File: src/rtl/slac_pkg.sv
// slac_pkg: shared state encoding and default sizing for the psum accumulator
package slac_pkg;

    typedef enum logic [1:0] {
        S_IDLE  = 2'd0,
        S_ACCUM = 2'd1,
        S_DRAIN = 2'd2
    } psum_state_t;

    localparam int DEF_DATA_WIDTH = 16;
    localparam int DEF_DEPTH      = 64;
    localparam int DEF_CH_WIDTH   = 8;

endpackage

File: src/rtl/psum_adder.sv
// psum_adder: signed DATA_WIDTH adder; saturates when PSUM_SAT_EN is defined, wraps otherwise
module psum_adder #(
    parameter int DATA_WIDTH = 16
) (
    input  logic signed [DATA_WIDTH-1:0] a,
    input  logic signed [DATA_WIDTH-1:0] b,
    output logic signed [DATA_WIDTH-1:0] sum
);

    logic signed [DATA_WIDTH-1:0] raw;

    assign raw = a + b;

`ifdef PSUM_SAT_EN
    localparam logic signed [DATA_WIDTH-1:0] SMAX = {1'b0, {(DATA_WIDTH-1){1'b1}}};
    localparam logic signed [DATA_WIDTH-1:0] SMIN = {1'b1, {(DATA_WIDTH-1){1'b0}}};

    logic ovf;

    // overflow only when both operands share a sign the result does not
    always_comb begin
        ovf = (a[DATA_WIDTH-1] == b[DATA_WIDTH-1]) && (raw[DATA_WIDTH-1] != a[DATA_WIDTH-1]);
        sum = ovf ? (a[DATA_WIDTH-1] ? SMIN : SMAX) : raw;
    end
`else
    assign sum = raw;
`endif

endmodule

File: src/rtl/psum_accum.sv
// psum_accum: accumulates per-position psums over channels, then drains ofmap words (PSUM_SAT_EN selects saturating adds)
module psum_accum
    import slac_pkg::*;
#(
    parameter int DATA_WIDTH = DEF_DATA_WIDTH,
    parameter int DEPTH      = DEF_DEPTH,
    parameter int CH_WIDTH   = DEF_CH_WIDTH
) (
    input  logic                      clk,
    input  logic                      reset,
    input  logic                      i_start,
    input  logic [$clog2(DEPTH):0]    i_num_outputs,
    input  logic [CH_WIDTH-1:0]       i_num_channels,
    input  logic [DATA_WIDTH-1:0]     i_psum_data,
    input  logic                      i_psum_valid,
    output logic [DATA_WIDTH-1:0]     o_ofmap_data,
    output logic                      o_ofmap_valid,
    input  logic                      i_ofmap_ready,
    output logic                      o_busy,
    output logic                      o_done,
    output logic                      o_drop_err
);

    localparam int LOG_DEPTH = $clog2(DEPTH);
    localparam logic [LOG_DEPTH:0]   NO_ONE   = 1;
    localparam logic [LOG_DEPTH:0]   NO_DEPTH = DEPTH;
    localparam logic [LOG_DEPTH-1:0] PTR_ONE  = 1;
    localparam logic [CH_WIDTH-1:0]  CH_ONE   = 1;

    psum_state_t state, state_nxt;

    logic [LOG_DEPTH-1:0]  wr_ptr, rd_ptr;
    logic [CH_WIDTH-1:0]   ch_cnt, num_channels;
    logic [LOG_DEPTH:0]    num_outputs, last_idx;
    logic [DATA_WIDTH-1:0] mem [DEPTH];
    logic [DATA_WIDTH-1:0] addend, sum;
    logic                  done, drop_err;
    logic                  cfg_ok, accept, psum_hit, wr_last, ch_last, xfer, rd_last;

    assign cfg_ok   = (i_num_outputs != '0) && (i_num_outputs <= NO_DEPTH) && (i_num_channels != '0);
    assign accept   = (state == S_IDLE) && i_start && cfg_ok;
    assign psum_hit = (state == S_ACCUM) && i_psum_valid;
    assign last_idx = num_outputs - NO_ONE;
    assign wr_last  = {1'b0, wr_ptr} == last_idx;
    assign rd_last  = {1'b0, rd_ptr} == last_idx;
    assign ch_last  = ch_cnt == (num_channels - CH_ONE);
    assign xfer     = (state == S_DRAIN) && i_ofmap_ready;

    // channel 0 overwrites stale contents, later channels add onto the buffered sum
    assign addend = (ch_cnt == '0) ? '0 : mem[wr_ptr];

    psum_adder #(
        .DATA_WIDTH (DATA_WIDTH)
    ) u_adder (
        .a   (addend),
        .b   (i_psum_data),
        .sum (sum)
    );

    // state register
    always_ff @(posedge clk or negedge reset) begin
        if (!reset) state <= S_IDLE;
        else        state <= state_nxt;
    end

    // next-state and drain-side outputs
    always_comb begin
        state_nxt     = state;
        o_busy        = state != S_IDLE;
        o_ofmap_valid = state == S_DRAIN;
        o_ofmap_data  = (state == S_DRAIN) ? mem[rd_ptr] : '0;
        case (state)
            S_IDLE:  state_nxt = accept ? S_ACCUM : S_IDLE;
            S_ACCUM: state_nxt = (psum_hit && wr_last && ch_last) ? S_DRAIN : S_ACCUM;
            S_DRAIN: state_nxt = (xfer && rd_last) ? S_IDLE : S_DRAIN;
            default: state_nxt = S_IDLE;
        endcase
    end

    // pointers, channel counter, latched configuration and status flags
    always_ff @(posedge clk or negedge reset) begin
        if (!reset) begin
            wr_ptr       <= '0;
            rd_ptr       <= '0;
            ch_cnt       <= '0;
            num_outputs  <= '0;
            num_channels <= '0;
            done         <= 1'b0;
            drop_err     <= 1'b0;
        end else begin
            if (accept) begin
                num_outputs  <= i_num_outputs;
                num_channels <= i_num_channels;
                wr_ptr       <= '0;
                ch_cnt       <= '0;
                rd_ptr       <= '0;
            end
            if (psum_hit) begin
                wr_ptr <= wr_last ? '0 : wr_ptr + PTR_ONE;
                if (wr_last) ch_cnt <= ch_cnt + CH_ONE;
                if (wr_last && ch_last) rd_ptr <= '0;
            end
            if (xfer) rd_ptr <= rd_last ? '0 : rd_ptr + PTR_ONE;
            done     <= xfer && rd_last;
            drop_err <= drop_err | (i_psum_valid && (state != S_ACCUM));
        end
    end

    // buffer write; contents are never reset since channel 0 always writes first
    always_ff @(posedge clk) begin
        if (psum_hit) mem[wr_ptr] <= sum;
    end

    assign o_done     = done;
    assign o_drop_err = drop_err;

endmodule
File: config.mk
export PLATFORM = ihp-sg13g2
export DESIGN_NAME = psum_accum
export DESIGN_NICKNAME = d
export VERILOG_FILES = /design/src/rtl/slac_pkg.sv /design/src/rtl/psum_adder.sv /design/src/rtl/psum_accum.sv
export SDC_FILE = /design/constraint.sdc
export NUM_CORES = 1
export LEC_CHECK = 0
export BUFFER_PORTS_ARGS = -buffer_cell sg13g2_buf_2
export CAP_MARGIN = 20
export CORE_MARGIN = 20
export CORE_UTILIZATION = 48
export CTS_BUF_LIST = sg13g2_buf_16
export DETAILED_ROUTE_END_ITERATION = 10
export GPL_TIMING_DRIVEN = 0
export HOLD_SLACK_MARGIN = 0.06
export PLACE_DENSITY_LB_ADDON = 0.08
export SLEW_MARGIN = 30
export SYNTH_ARGS = -nofsm -noshare
export SYNTH_HDL_FRONTEND = slang
export SYNTH_SLANG_ARGS = --single-unit
File: constraint.sdc
create_clock -name clk -period 4.31 [get_ports clk]
set_clock_uncertainty 0.05 [all_clocks]
set_input_delay 0 -clock clk [delete_from_list [all_inputs] [get_ports clk]]
set_output_delay 0 -clock clk [all_outputs]
set_load 0.02 [all_outputs]
**Word-level counts from Yosys, hierarchy flattened**

Memories as Yosys holds them, arrays and structs flattened.
Index checks and enable logic that the tools add are counted.

- Add/subtract/negate cells: 6
- Magnitude comparators: 1
- Equal/unequal tests: 6
- Mux-type cells: 19
- Bitwise logic cells: 1
- Reduce and logical (&&, ||, !) cells: 17

Operator list:

| operator | number |
|---|---|
| 2-to-1 mux 6 bit | 8 |
| 2-to-1 mux 16 bit | 2 |
| 2-to-1 mux 8 bit | 3 |
| adder 16 bit | 1 |
| == test 6 x 7 -> 1 bit | 2 |
| adder 6 x 1 -> 6 bit, second input constant | 2 |
| logical AND 1 bit | 11 |
| adder 8 x 1 -> 8 bit, second input constant | 1 |
| == test 8 bit | 1 |
| logical NOT 8 bit | 1 |
| nonzero test 8 bit | 1 |
| subtractor 8 x 1 -> 8 bit, second input constant | 1 |
| less-or-equal comparator 7 bit, second input constant | 1 |
| nonzero test 7 bit | 1 |
| subtractor 7 x 1 -> 7 bit, second input constant | 1 |
| one-hot mux 2 bit (3 select lines) | 1 |
| 2-to-1 mux 2 bit | 2 |
| nonzero test 2 bit | 2 |
| 2-to-1 mux 1 bit | 3 |
| == test 2 x 1 -> 1 bit, second input constant | 1 |
| == test 2 bit, second input constant | 1 |
| logical NOT 2 bit | 1 |
| != test 2 x 1 -> 1 bit, second input constant | 1 |
| bitwise OR 1 bit | 1 |

- Bits in registers: 39
- RAM bits: 1024
- Input bits: 36
- Memories kept: 1

Memories:

| memory | depth | width | rd ports | clocked after memory_dff | wr ports | RTL line | RTL |
|---|---|---|---|---|---|---|---|
| mem | 64 | 16 | 2 | 0 | 1 | psum_accum.sv:35 | `logic [DATA_WIDTH-1:0] mem [DEPTH];` |

**Depth between registers and ports, before layout**

Gate-level depths: netlist (run 1).

- Depth in word-level cells: 8
- Gate-level depth with buffers: 28
- Gate-level depth less buffers: 17

**By module**

From an unflattened synthesis (run 1), not the netlist that was laid out.

- Cell total of the unflattened synthesis: 4515
- Area total of the unflattened synthesis: 109249.0 um2

Modules (own cells, without submodules):

| module | instances | cells an instance | area each (um2) | sequential area each (um2) |
|---|---|---|---|---|
| psum_accum | 1 | 4407 | 108071.5 | 52075.1 |
| psum_adder | 1 | 108 | 1177.5 | 0.0 |

**Worst setup path after synthesis (run 1)**

OpenSTA, ideal clock, no wires.

- Kind: register to register
- From: reg wr_ptr[0]
- To: mem mem[20][15]
- Setup time: 0.126 ns
- Data arrival time: 2.871 ns
- Data required time: 4.134 ns
- Setup slack: 1.262 ns
- Cell stages (with the launch flop): 26
- Buffers on the path: 14
- Clock period less this slack: 3.048 ns
- Cells stage by stage: dfrbpq_1 -> buf_16 -> buf_16 -> buf_16 -> buf_8 -> buf_8 -> buf_8 -> buf_8 -> buf_4 -> buf_8 -> buf_4 -> buf_4 -> buf_4 -> mux4_1 -> a221oi_1 -> nor2_1 -> nor3_1 -> a21oi_1 -> and2_1 -> o21ai_1 -> o21ai_1 -> nor3_2 -> xnor2_1 -> buf_8 -> buf_16 -> o21ai_1

- Word-level cells in the longest chain between the ends: 3

Ends and longest elaborated chain:

| what | RTL line | RTL |
|---|---|---|
| start: declaration | psum_accum.sv:32 | `logic [LOG_DEPTH-1:0] wr_ptr, rd_ptr;` |
| start signal: assignment | psum_accum.sv:99 | `wr_ptr <= wr_last ? '0 : wr_ptr + PTR_ONE;` |
| memory (64 x 16 bit) | - |  |
| 2-to-1 mux 16 bit | psum_accum.sv:50 | `assign addend = (ch_cnt == '0) ? '0 : mem[wr_ptr];` |
| adder 16 bit | psum_adder.sv:12 | `assign raw = a + b;` |
| end: declaration | psum_accum.sv:35 |  |

Several ways; a longest one is shown, not always the timed one.

**Final worst setup path (run 1)**

- From: reg wr_ptr[2]
- To: mem mem[22][11]

The elaborated chain is that of the path after synthesis.

==> flow_summary.json, run 1 <==
{
  "grt_max_degree": 17,
  "synthXorXnorAreaFrac_pct": 0.6087,
  "coreArea_um2": 221400,
  "hold_violations": 0,
  "port_buffers": 49,
  "min_to": "mem[17][13]",
  "synthMuxAreaShare_pct": 17.69,
  "ant_nets": 0,
  "start_util_pct": 48.47,
  "die_x_um": 512.8,
  "clock_latency_ns": 0.44,
  "tightestPinTransition_ns": 0.9865,
  "status": "finished, violations left",
  "synth_most_common_cell": "o21ai_1",
  "synth_compound_area_share_pct": 14.65,
  "r2r-start": "wr_ptr[2]",
  "hpwl_um": 410700,
  "synth_top_area_share_pct": 48.53,
  "instances_no_fill": 7698,
  "fp.dieH_um": 512.8,
  "setup_ws_ns": -0.8214,
  "ys.flop_type": "dfrbpq_1",
  "r2r_end": "mem[22][11]",
  "critPathTopFamily": "buffers and inverters",
  "path_common_cell": "buf_2",
  "tap_cells": 0,
  "antenna_found_initial": 20,
  "synth-seq-cells": 1063,
  "synth_commonest_cells": "o21ai_1, nand2_1, dfrbpq_1",
  "synthCells": 5688,
  "die-area_um2": 263000,
  "endpoint_kind": "register",
  "drive_gt1_share_pct": 9.534,
  "first_pass_iters": 8,
  "drc": 0,
  "netlist_area_um2": 107300,
  "synth-simple-area-share_pct": 11.56,
  "rrSetupSlack_ns": -0.82,
  "cts_tree": "built",
  "fmax_mhz": 194.9,
  "syn2layout_area_growth_pct": 26.23,
  "first_iter_violations": 9887,
  "maxSlewViolCount": 0,
  "io_pins": 56,
  "cts-buffers-inserted": 182,
  "drt_wl_total_um": 525100,
  "placementRows": 124,
  "grt_pass1_wl_um": 654500,
  "yosysTopAreaCell": "dfrbpq_1",
  "vias": 61356,
  "syn-mean-instance-area_um2": 18.87,
  "clk_path_buf_depth": 4,
  "slowest_stage": "buf_1",
  "ys_warn_count": 1,
  "p_per_area_nw_per_um2": 331.6,
  "timing.setup.tns_ns": -447.75,
  "crit_arrival_ns": 5.37,
  "cp_max_fo": 8,
  "synth_comb_area_leader": "multiplexers",
  "gr-total-overflow": 0,
  "drv_fanout": 6,
  "cts_root_buf": "buf_16",
  "period_needed_ns": 5.131,
  "hp-class": "input port to register",
  "critical-path-max-stage-delay_ns": 0.59,
  "required_ns": 4.55,
  "nets": 7720,
  "yosys-top-cells-area": "dfrbpq_1, mux4_1, o21ai_1, nand2_1, mux2_1",
  "h-tree-depth": 5,
  "crit_type": "register to register",
  "rsz0062_at_grt": "true",
  "hold_start": "i_psum_data[13]",
  "cts_sinks": 1063,
  "path_clk_slew_ns": 0.03,
  "reg2reg_depth": 27,
  "yosysUniqueCellTypes": 41,
  "grt_pass1_vias": 53887,
  "drv_cap": 0,
  "violations": "fanout limit, setup timing",
  "relSlewSlack_pct": 60.66,
  "hold_depth": 7,
  "gp_congestion": 0.7389,
  "via_per_inst": 7.970,
  "wire_per_inst_um": 68.21,
  "period_share_pct": 119.1,
  "numPlacedInstances": 7311,
  "cp_num_buf_inv": 14,
  "p_leak_nw": 6376,
  "yosysSeqAreaShare_pct": 48.53,
  "start_kind": "register",
  "setup_viol": 908,
  "track_usage_pct": 24.86,
  "ir_worst_vdd_uv": 16670
}
[worst max path at each step]
stage | slack (ns) | cells past startpoint | from | to
after detailed placement | -8.70 | 40 | wr_ptr[0] | mem[33][15]
after CTS | -0.67 | 39 | wr_ptr[0] | mem[42][15]
final | -0.82 | 27 | wr_ptr[2] | mem[22][11]
after global routing | -0.77 | 40 | wr_ptr[2] | mem[37][15]
after floorplan | 1.26 | 25 | wr_ptr[0] | mem[20][15]
after global placement | -1.41 | 25 | wr_ptr[0] | mem[1][15]
[kinds of logic (layout without fill, tap and decap cells)]
| family | Yosys count | in the layout |
|---|---|---|
| AOI/OAI and AO/OA | 1619 | 1619 |
| and+or+nand+nor | 1604 | 1604 |
| DFF | 1063 | 1063 |
| buffers and inverters | 720 | 1697 |
| muxes | 636 | 636 |
| xor gates and xnor gates | 45 | 45 |
| other | 1 | 1034 |
[placed cells by master, fill, tap and decap left out, types with 3 or more instances in the layout]
cell type,count
or3_1,3
tiehi,1024
inv_4,3
nor4_2,3
o21ai_1,1181
xnor2_1,32
buf_16,333
nand2b_1,68
antennanp,10
a21o_1,19
and2_1,48
nand2_1,1177
buf_4,78
a22oi_1,172
buf_1,927
mux2_1,262
inv_1,25
dfrbpq_1,1060
nand2_2,4
nand4_1,19
nor3_1,17
nand3_1,33
buf_8,102
nor4_1,11
and4_1,3
buf_2,173
nor3_2,6
xor2_1,13
a221oi_1,115
a21oi_2,14
mux4_1,373
or2_1,11
nor2_2,8
a21oi_1,118
dlygate4sd3_1,55
dfrbpq_2,3
nor2_1,122
nand3b_1,7
nor2b_1,47
and3_1,12
[layer usage]
layer   track usage [%]  vias up  routed length, µm
Metal1                -    24629                  -
Metal2            46.73    28880             176200
Metal3            38.33     6328             214800
Metal4            11.58     1519             100500
Metal5            4.219        -              33670
[area by class of cell]
type	count	area, µm²
antenna	10	54.43
buffer	687	8488
clock buffer	187	8482
clock inverter	1	5.443
fill	10999	85920
inverter	28	170.6
multi-input combinational	3904	47880
sequential	1063	52080
tie	1024	7432
timing repair buffer	794	10870
[state kept, by name, indices dropped and copies added, names as in the netlist]
name	cells
mem	1024
ch_cnt	8
num_channels	8
num_outputs	7
rd_ptr	6
wr_ptr	6
state	2
o_done	1
o_drop_err	1
[report_power, final]
part,internal [mW],switching (mW)
Clock,6.32,3.41
Sequential,14.9,0.642
Combinational,7.66,11.9
Total,28.9,16.0
[worst reg2reg max path, stage by stage, from the launching register on]
cell and delay [ns]:
dfrbpq_2 0.19, buf_8 0.08, buf_8 0.08, buf_16 0.08, inv_4 0.05, buf_2 0.15, buf_2 0.20, buf_1 0.59
mux2_1 0.29, a22oi_1 0.35, nand4_1 0.48, o21ai_1 0.24, buf_2 0.14, and4_1 0.15, o21ai_1 0.05, nand4_1 0.05
buf_1 0.11, a22oi_1 0.09, buf_4 0.10, nor3_1 0.11, nor2_1 0.08, a21o_1 0.14, xnor2_1 0.08, buf_2 0.17
buf_4 0.28, buf_2 0.18, buf_1 0.31, o21ai_1 0.13
[timing repair]
item	4_1_cts	5_1_grt
endpoints found under the setup margin	1061	944
hold buffers	55	0
setup buffers	116	25
resized for setup	590	71
pin swaps	65	39
hold endpoints to repair	96	0
[metrics by stage]
| step | cell area, µm² | utilization [%] | setup slack [ns] | hold WS [ns] | power, mW |
|---|---|---|---|---|---|
| after global placement | 115200 | 52.03 | -1.415 | 0.1282 | 28.89 |
| after detailed placement | 119300 | 53.87 | -8.695 | 0.1269 | 30.68 |
| after CTS | 134700 | 60.83 | -0.6741 | 0.08491 | 43.23 |
| after global routing | 135400 | 61.17 | -0.7725 | 0.1236 | 44.92 |
| after floorplan | 114700 | - | 1.262 | 0.04454 | 22.46 |
| final | 135500 | 61.19 | -0.8214 | 0.1886 | 44.92 |
Power figures use the tool's default switching activity.
==> run 2, diff against run 1 <==
--- a/config.mk
+++ b/config.mk
@@ -14,6 +14,7 @@
 export GPL_TIMING_DRIVEN = 0
 export HOLD_SLACK_MARGIN = 0.06
 export PLACE_DENSITY_LB_ADDON = 0.08
+export REMOVE_ABC_BUFFERS = 1
 export SLEW_MARGIN = 30
 export SYNTH_ARGS = -nofsm -noshare
 export SYNTH_HDL_FRONTEND = slang
==> flow_summary.json, run 2 (synthesis results as in run 1) <==
{
  "status": "finished, violations left",
  "violations": "fanout limit, setup timing",
  "crit_type": "register to register",
  "start_util_pct": 48.47,
  "fillCellCount": 11329,
  "clock_latency_ns": 0.43,
  "period_needed_ns": 4.497,
  "hold_violations": 0,
  "drv_fanout": 1,
  "timing.setup.tns_ns": -22.94,
  "nets": 7389,
  "ant_nets": 0,
  "placementRows": 124,
  "wl_metal2_um": 153800,
  "gp_congestion": 0.4950,
  "drc": 0,
  "required_ns": 4.55,
  "track_usage_pct": 16.75,
  "instances_no_fill": 7360,
  "setup_viol": 281,
  "maxSlewViolCount": 0,
  "first_iter_violations": 4788,
  "gr-total-overflow": 0,
  "tap_cells": 0,
  "tightestPinTransition_ns": 1.004,
  "largest_reg_flops": 1024,
  "grt_pass1_vias": 48761,
  "die-area_um2": 263000,
  "cts_sinks": 1063,
  "hold_start": "i_psum_data[14]",
  "wl_metal4_um": 30780,
  "ir_worst_vdd_uv": 25130,
  "drt_wl_total_um": 354300,
  "most-common-layout-cells": "o21ai_1, nand2_1, dfrbpq_1",
  "syn2layout_area_growth_pct": 20.62,
  "fmax_mhz": 222.4,
  "clk_path_buf_depth": 4,
  "postLayoutCoreUtil_pct": 58.47,
  "reg_top3": "mem: 1024 flops, ch_cnt: 8 flops, num_channels: 8 flops",
  "hp-class": "input port to register",
  "h-tree-depth": 5,
  "die_x_um": 512.8,
  "via_per_inst": 7.140,
  "startpoint": "wr_ptr[2]",
  "wire_per_inst_um": 48.14,
  "regArea_um2": 52080,
  "cts_tree": "built",
  "cts-buffers-inserted": 182,
  "layout.cells.most_common": "o21ai_1",
  "setup_ws_ns": -0.1866,
  "crit_arrival_ns": 4.73,
  "cp_max_fo": 8,
  "route.metal3.wl_um": 164700,
  "r2r-start": "wr_ptr[2]",
  "path_clk_slew_ns": 0.02,
  "fp.dieH_um": 512.8,
  "io_pins": 56,
  "hpwl_um": 273800,
  "cts_root_buf": "buf_16",
  "port_buffers": 55,
  "numPlacedInstances": 6983,
  "period_share_pct": 104.3,
  "p_leak_nw": 6613,
  "highest_layer": "Metal5",
  "critical-path-max-stage-delay_ns": 0.55,
  "rsz0062_at_grt": "true",
  "regMostFlops": "mem",
  "start_kind": "register",
  "grt_max_degree": 17,
  "antenna_found_initial": 7,
  "path_common_cell": "buf_16",
  "slowest_stage": "a221oi_1",
  "first_pass_iters": 5,
  "vias": 52550,
  "drv_cap": 0,
  "coreArea_um2": 221400,
  "drive_gt1_share_pct": 7.748,
  "endpoint_kind": "register",
  "multi_input_area_um2": 47850,
  "p_per_area_nw_per_um2": 304.5,
  "relSlewSlack_pct": 59.96,
  "grt_pass1_wl_um": 473500
}
==> run 2: changes by cell type in the layout (fill, tap and decap cells not counted), sizes merged <==
cell         change
antennanp        -7
buf            -325
dlygate4sd3      -6
==> run 2: critical path: cells and delay by family, from the launching register on <==
family          cells  cell delay [ns]
buf+inv            15             1.70
compound gates      9             1.41
simple gates        5             0.66
xor+xnor            1             0.28
flops               1             0.22
==> run 2: per-stage QoR <==
step	hold slack [ns]	setup WS [ns]	cell area, µm²	power [mW]
finish	0.1214	-0.1866	129400	39.41
global route	0.07191	-0.3970	129400	40.36
floorplan	0.04454	-8.121	107400	22.09
global placement	0.1286	-20.92	107900	25.35
detailed placement	0.1312	-3.068	114500	25.77
CTS	0.06240	-0.08526	127500	37.36
==> run 2: final timing paths <==
kind / to / slack, ns / cells past startpoint
max: mem[47][13] / -0.19 / 30
min: mem[43][14] / 0.12 / 6
max reg2reg: mem[47][13] / -0.19 / 30
min reg2reg: o_drop_err / 0.23 / 1
max in group asynchronous: rd_ptr[0] / 3.60 / 4
min in group asynchronous: num_outputs[2] / 0.34 / 3
==> run 2: where the power goes <==
group	internal, mW	total, mW	switching [mW]
registers	14.9	15.5	0.564
logic	6.31	14.3	7.96
clock network	6.32	9.63	3.30
total	27.6	39.4	11.8
==> run 2: per-layer routing <==
metal   vias up  GRT usage [%]
Metal1    23912              -
Metal2    25538          37.30
Metal3     2896          28.44
Metal4      204          1.558
Metal5        -         0.5540
==> run 2: area by class of cell <==
cell class                 count  area share (%)
tie                         1024           5.741
clock inverter                 1        0.004205
timing repair buffer        1150           10.33
antenna                        3         0.01262
sequential                  1063           40.24
inverter                      28          0.1528
multi-input combinational   3904           36.97
clock buffer                 187           6.553
==> run 2: repair_timing <==
item	in CTS	in global routing
endpoints found under the hold margin	72	2
hold buffers	48	1
setup buffers	114	44
pin swaps	63	28
gates resized for setup	431	159
endpoints found under the setup margin	1026	578
